$ cat src/rtl/inst_encoder_loader.sv
// Instruction encoder and loader: packs decoded field bundles into 16-bit
// instruction words and writes them to consecutive instruction memory
// addresses, rejecting opcodes the decoder does not implement.
module inst_encoder_loader #(
    parameter int ADDR_W    = 8,
    parameter int BASE_ADDR = 0,
    parameter int DEPTH     = 256
) (
    input  logic              clk,
    input  logic              rst_n,
    input  logic              start,
    input  logic              in_valid,
    output logic              in_ready,
    input  logic [3:0]        in_op,
    input  logic [3:0]        in_rd,
    input  logic [3:0]        in_rs,
    input  logic [3:0]        in_rt,
    input  logic              in_last,
    output logic              imem_wen,
    output logic [ADDR_W-1:0] imem_addr,
    output logic [15:0]       imem_wdata,
    output logic [ADDR_W:0]   count,
    output logic              err,
    output logic [3:0]        err_op,
    output logic              full,
    output logic              done
);

    // Highest implemented opcode (BEQ); everything above it is illegal.
    localparam logic [3:0]        OP_MAX    = 4'b1010;
    localparam logic [ADDR_W-1:0] FIRST_ADDR = ADDR_W'(BASE_ADDR);
    localparam logic [ADDR_W-1:0] LAST_ADDR  = ADDR_W'(BASE_ADDR + DEPTH - 1);

    typedef enum logic [1:0] {
        S_IDLE  = 2'd0,
        S_LOAD  = 2'd1,
        S_WRITE = 2'd2,
        S_DONE  = 2'd3
    } state_t;

    state_t              state_reg, state_next;
    logic [ADDR_W-1:0]   addr_reg, addr_next;
    logic                last_reg, last_next;
    logic [ADDR_W:0]     count_reg, count_next;
    logic                err_reg, err_next;
    logic [3:0]          err_op_reg, err_op_next;
    logic                full_reg, full_next;
    logic                done_reg, done_next;
    logic                wen_reg, wen_next;
    logic [ADDR_W-1:0]   waddr_reg, waddr_next;
    logic [15:0]         wdata_reg, wdata_next;

    logic                op_legal;
    logic [15:0]         word_packed;

    assign op_legal    = (in_op <= OP_MAX);
    // Field placement is identical for every legal opcode.
    assign word_packed = {in_op, in_rd, in_rs, in_rt};

    // State and registered outputs; reset aborts any write in progress.
    always_ff @(posedge clk or negedge rst_n) begin
        if (!rst_n) begin
            state_reg  <= S_IDLE;
            addr_reg   <= '0;
            last_reg   <= 1'b0;
            count_reg  <= '0;
            err_reg    <= 1'b0;
            err_op_reg <= 4'd0;
            full_reg   <= 1'b0;
            done_reg   <= 1'b0;
            wen_reg    <= 1'b0;
            waddr_reg  <= '0;
            wdata_reg  <= 16'd0;
        end else begin
            state_reg  <= state_next;
            addr_reg   <= addr_next;
            last_reg   <= last_next;
            count_reg  <= count_next;
            err_reg    <= err_next;
            err_op_reg <= err_op_next;
            full_reg   <= full_next;
            done_reg   <= done_next;
            wen_reg    <= wen_next;
            waddr_reg  <= waddr_next;
            wdata_reg  <= wdata_next;
        end
    end

    // Next-state and next-output decode; write port holds its last value
    // whenever no write is issued.
    always_comb begin
        state_next  = state_reg;
        addr_next   = addr_reg;
        last_next   = last_reg;
        count_next  = count_reg;
        err_next    = err_reg;
        err_op_next = err_op_reg;
        full_next   = full_reg;
        done_next   = done_reg;
        wen_next    = 1'b0;
        waddr_next  = waddr_reg;
        wdata_next  = wdata_reg;
        in_ready    = (state_reg == S_LOAD);

        case (state_reg)
            S_IDLE, S_DONE: begin
                if (start) begin
                    state_next  = S_LOAD;
                    addr_next   = FIRST_ADDR;
                    count_next  = '0;
                    err_next    = 1'b0;
                    err_op_next = 4'd0;
                    full_next   = 1'b0;
                    done_next   = 1'b0;
                end
            end
            S_LOAD: begin
                if (in_valid) begin
                    if (op_legal) begin
                        last_next  = in_last;
                        wen_next   = 1'b1;
                        waddr_next = addr_reg;
                        wdata_next = word_packed;
                        state_next = S_WRITE;
                    end else begin
                        // Only the first rejected opcode of a session is kept.
                        err_next = 1'b1;
                        if (!err_reg) begin
                            err_op_next = in_op;
                        end
                        if (in_last) begin
                            done_next  = 1'b1;
                            state_next = S_DONE;
                        end
                    end
                end
            end
            S_WRITE: begin
                count_next = count_reg + 1'b1;
                addr_next  = addr_reg + 1'b1;
                // Running out of space ends the session even mid-program.
                if (addr_reg == LAST_ADDR) begin
                    full_next  = 1'b1;
                    done_next  = 1'b1;
                    state_next = S_DONE;
                end else if (last_reg) begin
                    done_next  = 1'b1;
                    state_next = S_DONE;
                end else begin
                    state_next = S_LOAD;
                end
            end
            default: state_next = S_IDLE;
        endcase
    end

    assign imem_wen   = wen_reg;
    assign imem_addr  = waddr_reg;
    assign imem_wdata = wdata_reg;
    assign count      = count_reg;
    assign err        = err_reg;
    assign err_op     = err_op_reg;
    assign full       = full_reg;
    assign done       = done_reg;

endmodule

$ cat config.mk
export PLATFORM = ihp-sg13g2
export DESIGN_NAME = inst_encoder_loader
export DESIGN_NICKNAME = d
export VERILOG_FILES = /design/src/rtl/inst_encoder_loader.sv
export SDC_FILE = /design/constraint.sdc
export NUM_CORES = 1
export LEC_CHECK = 0
export BUFFER_PORTS_ARGS = -buffer_cell sg13g2_buf_2
export CAP_MARGIN = 5
export CORE_MARGIN = 20
export CORE_UTILIZATION = 50
export DETAILED_ROUTE_END_ITERATION = 8
export GPL_ROUTABILITY_DRIVEN = 0
export PLACE_DENSITY = 0.77
export SLEW_MARGIN = 20
export SYNTH_ARGS = -nofsm -noshare
export SYNTH_HDL_FRONTEND = slang
export SYNTH_SLANG_ARGS = --single-unit
$ cat constraint.sdc
create_clock -name clk -period 1.5 [get_ports clk]
set_input_delay 0.075 -clock clk [delete_from_list [all_inputs] [get_ports clk]]
set_output_delay 0.075 -clock clk [all_outputs]
set_load 0.01 [all_outputs]
---- After elaboration in Yosys (flattened, before gate mapping) ----
Index checks and enable logic that the tools add are counted.
Widths: inputs -> output; s select.
cells by class
  add/subtract/negate cells ............... 2
  $lt $le $gt $ge ......................... 1
  eq/ne operators ......................... 12
  mux-type cells .......................... 31
  reductions and logical operators ........ 11
operator list
  kind                 count
  $pmux 9 s2           1
  $mux 4               4
  $pmux 8 s2           1
  $mux 1               12
  $mux 2               6
  $ne 2x2->1 const B   5
  $reduce_and 5->1     2
  $add 9x1->9 const B  1
  $mux 9               1
  $reduce_and 3->1     3
  $add 8x1->8 const B  1
  $eq 8x8->1 const B   1
  $mux 8               1
  $pmux 4 s2           1
  $pmux 2 s3           1
  $eq 2x2->1 const B   2
  $le 4x4->1 const B   1
  $pmux 1 s2           2
  $reduce_and 4->1     1
  $reduce_bool 2->1    2
  $ne 3x1->1 const B   1
  $ne 3x3->1 const B   1
  $pmux 1 s3           1
  $eq 2x1->1 const B   1
  other kinds (4)      4
word-level totals
  register bits ........................... 52
  input port bits ......................... 21
  word-level logic and storage cells ...... 68

---- Longest topological paths before layout ----
  depth after elaboration ................. 4
  gate-level depth with buffers ........... 7
  depth with buffers taken out ............ 4

---- Least setup slack after synthesis ----
Ideal clock, no wire load.
  kind .................................... reg2reg
  start point ............................. register count_reg[0], in the netlist count[0]
  end point ............................... register count_reg[8], in the netlist count[8]
  setup time .............................. 0.118 ns
  data arrival time ....................... 0.878 ns
  data required time ...................... 1.382 ns
  path slack .............................. 0.504 ns
  stages on the path, launching flop included .. 5
  buffers on the path ..................... 0
  clock period less this slack ............ 0.996 ns
  cell sequence ........................... dfrbpq_1 and4_1 and4_1 nand3_1 mux2_1
on the way
  longest elaborated chain between the ends .. 2
ends and longest elaborated chain
  element                   RTL line  RTL
  start: declaration        44        logic [ADDR_W:0] count_reg, count_next;
  start signal: assignment  78        count_reg <= count_next;
  $add 9x1->9               139       count_next = count_reg + 1'b1;
  $pmux 9 s2                105       case (state_reg)
Every way passes these cells.
A chain may end at the register's enable or synchronous reset.

---- Worst setup path in the final report ----
  start point ............................. register state_reg[0]
  end point ............................... register waddr_reg[6], in the netlist imem_addr[6]
on the way
  longest elaborated chain between the ends .. 2
ends and longest elaborated chain
  element                     RTL line  RTL
  start: declaration          41        state_t state_reg, state_next;
  start signal: assignment    75        state_reg <= state_next;
  $eq 2x1->1                  105
  $reduce_and 3->1 (no line)  --
  end signal: assignment      84        waddr_reg <= waddr_next;
  end: declaration            50        logic [ADDR_W-1:0] waddr_reg, waddr_next;
Every way passes these cells.

==> run_results.csv <==
group,metric,value,unit
die,die_h,132,um
yosys,syn-cell-area,4190,um^2
drt,metal2_length,3.99,mm
global_route,grt_pass1_wl,11.4,mm
sta,rsz0062_at_grt,"no",
die,dieArea,17300,um^2
sta,drv_fanout,0,
drt,first_pass_iters,4,
setup_path,cp_slowest_cell,"dfrbpq_1",
setup_path,r2r_slack,0.26,ns
die,pin_count,63,
setup_path,rr_worst_depth,5,
drt,num_vias,1654,
global_route,grt_pass1_vias,1781,
clocking,clk_path_buf_depth,2,
yosys,ys_top_cells_by_area,"dfrbpq_1 (61%), mux2_1 (12%), o21ai_1 (5.0%)",
drt,vias_per_cell,5.82,
sta,finalCritPeriodShare,82.5,%
die,rows,23,
setup_path,crit_type,"reg -> reg",
sta,tns,0,ns
final_layout,layout-drive-gt1-share,28.2,%
setup_path,critPathArrivalTime,1.35,ns
place,placed_cell_area,4780,um^2
final_layout,largest_register_ffs,16,
sta,hold_viol,0,
clocking,htreeDepth,3,
die,start_util,52.8,%
clocking,numCtsBuffers,9,
pwr,power_frac_comb,23.0,%
place,dpl.cell_count,271,
drt,post_drt_wl_per_cell,25.6,um
drt,drt_iter0_markers,62,
sta,final_max_slew_viol_count,0,
final_layout,diodes,0,
place,place_hpwl,5.80,mm
setup_path,cp.required,1.62,ns
yosys,avgSynthCellArea,21.3,um^2
pwr,intPower,3.08,mW
min_path,hp-start,"in_rs[2]",
yosys,yosysTopAreaCell,"dfrbpq_1",
setup_path,path_cells,"inv_1, nor4_2, buf_1, buf_2, mux2_1",
pwr,seq_power_share,64.0,%
setup_path,slowest_delay,0.25,ns
die,die_width,132,um
clocking,cts_tree,"done",
min_path,min_path_cells,2,
place,port_buffers,62,
yosys,synth_top_area_share,60.8,%
yosys,ys_seq_elements,52,
global_route,grt_antenna_before_repair,0,
die,tapCellCount,0,
global_route,grt_max_degree,9,
clocking,clockRootBuffer,"buf_4",
yosys,seq_area_frac_synth,60.8,%
drt,route.metal3.wl,3.17,mm
setup_path,rr_startpoint,"state_reg[0]$_DFFE_PN0P_",
setup_path,endpoint_kind,"register",
setup_path,crit_fanout,8,
status,status,"finished, final reports clean",
clocking,clock_sinks,52,
die,core-area,7930,um^2
drt,wirelength,7.26,mm
yosys,postSynthCellCount,197,
clocking,path_clk_slew,0.05,ns
yosys,ys_types,29,
final_layout,area_growth,17.8,%
setup_path,r2r-end,"imem_addr[6]$_DFFE_PN0P_",
sta,max_freq,0.808,GHz
job,maxCapViolCount,0,
final_layout,finalInstanceArea,4940,um^2
pwr,p_leak,217,nW
pwr,switching_share,22.0,%
sta,worst_slew_pin_slew,0.264,ns
clocking,cts_resized,0,
sta,period_needed,1.24,ns
yosys,ys.flop_type,"dfrbpq_1",
drt,routed-wl-metal4,98,um
global_route,grt_overflow_total,0,
min_path,whs_endpoint,"imem_wdata[6]$_DFFE_PN0P_",
final_layout,final_net_count,303,
clocking,clkLatencyLatePin,0.23,ns
yosys,syn_nets,218,
final_layout,stdcell_count,284,
drt,postRouteAntennaNets,0,
yosys,yosysWarnings,1,
global_route,grtUsageTotal,6.01,%
pwr,power_frac_clock,13.0,%
setup_path,critPathLaunchType,"register",
pwr,p_switching,870,uW
clocking,cts-hold-fix-buffers,0,
drt,remaining_drc_errors,0,
clocking,postCtsSetupBuffers,0,
min_path,min_path_type,"in -> reg",
sta,fin_skew,0.00578,ns
sta,slew_headroom,89.5,%
pwr,pwr_density_cell,801,nW/um^2
pwr,peakVddDrop,21.5,mV
sta,setup_viol,0,
## synth_stat cells, drive strengths merged, types with 4 or more instances
cell type,instances
dfrbpq,52
mux2,27
o21ai,23
nand2,15
nand3,15
a21oi,10
buf,8
inv,7
nor2,6
nand4,5
nor2b,5
nand2b,4
nor4,4
## routing by layer
metal | share of wire (%) | global-route usage, %
Metal5 | 0 | 0
Metal4 | 1.3 | 0
Metal3 | 44 | 9.19
Metal2 | 55 | 15.7
## metrics by stage
| stage | power, mW | setup WS [ns] | utilization [%] | hold slack, ns |
|---|---|---|---|---|
| final | 3.96 | 0.262 | 62.3 | 0.0290 |
| after global routing | 4.14 | 0.172 | 62.3 | 0.00896 |
| after CTS | 4.00 | 0.275 | 62.3 | 0.0204 |
| after detailed placement | 3.49 | 0.292 | 60.3 | 0.266 |
| after global placement | 3.47 | 0.333 | 60.3 | 0.263 |
| after floorplan | 3.11 | 0.504 | - | 0.172 |
## worst max path at each step
stage / slack [ns] / from / to
floorplan: 0.50 / count[0]$_DFFE_PN0P_ / count[8]$_DFFE_PN0P_
detailed placement: 0.29 / state_reg[0]$_DFFE_PN0P_ / imem_addr[1]$_DFFE_PN0P_
global placement: 0.33 / state_reg[0]$_DFFE_PN0P_ / imem_addr[0]$_DFFE_PN0P_
CTS: 0.28 / state_reg[0]$_DFFE_PN0P_ / imem_addr[6]$_DFFE_PN0P_
global route: 0.17 / state_reg[0]$_DFFE_PN0P_ / imem_addr[4]$_DFFE_PN0P_
finish: 0.26 / state_reg[0]$_DFFE_PN0P_ / imem_addr[6]$_DFFE_PN0P_
## area by class of cell
| class | instances | area, um^2 |
|---|---|---|
| inverter | 7 | 38.1 |
| clock buffer | 9 | 131 |
| timing repair buffer | 82 | 713 |
| multi-input combinational | 130 | 1490 |
| clock inverter | 4 | 21.8 |
| fill | 393 | 2990 |
| sequential | 52 | 2550 |
## power by group through the flow
| stage | combinational [mW] | clock (mW) | sequential, mW |
|---|---|---|---|
| finish | 0.910 | 0.514 | 2.53 |
| global route | 1.00 | 0.572 | 2.56 |
| CTS | 0.933 | 0.529 | 2.54 |
| detailed placement | 0.927 | 0 | 2.57 |
| global placement | 0.918 | 0 | 2.55 |
| floorplan | 0.509 | 0 | 2.60 |
## worst max-delay path, delay by kind of cell, from the launching register on
family,cells,cell delay [ns]
DFF,1,0.25
buffers and inverters,3,0.48
and+or+nand+nor,1,0.21
muxes,1,0.18
## kinds of logic (layout without fill, tap and decap cells)
logic type	count (synthesis)	count (layout)	synth area share, %
AND/OR/NAND/NOR	66	66	15.2
flip-flops	52	52	60.8
AO/OA/AOI/OAI	36	36	8.19
multiplexers	27	27	11.7
buffers and inverters	15	102	3.72
XOR/XNOR	1	1	0.346
## cells in the final DEF (no fill, tap or decap), types with 2 or more instances in the layout
cell type and count:
dfrbpq_1 52, a21oi_1 9, nand3_1 15, nor4_2 2
and2_1 2, and4_1 2, nor2b_1 3, nor2_1 6
a21o_1 3, or2_1 2, nor2b_2 2, o21ai_1 23
nand2_1 15, buf_2 65, inv_1 11, nor4_1 2
buf_4 9, nand2b_1 4, nand4_1 5, mux2_1 27
nand3b_1 2, buf_1 17
(Power assumes the default switching activity.)
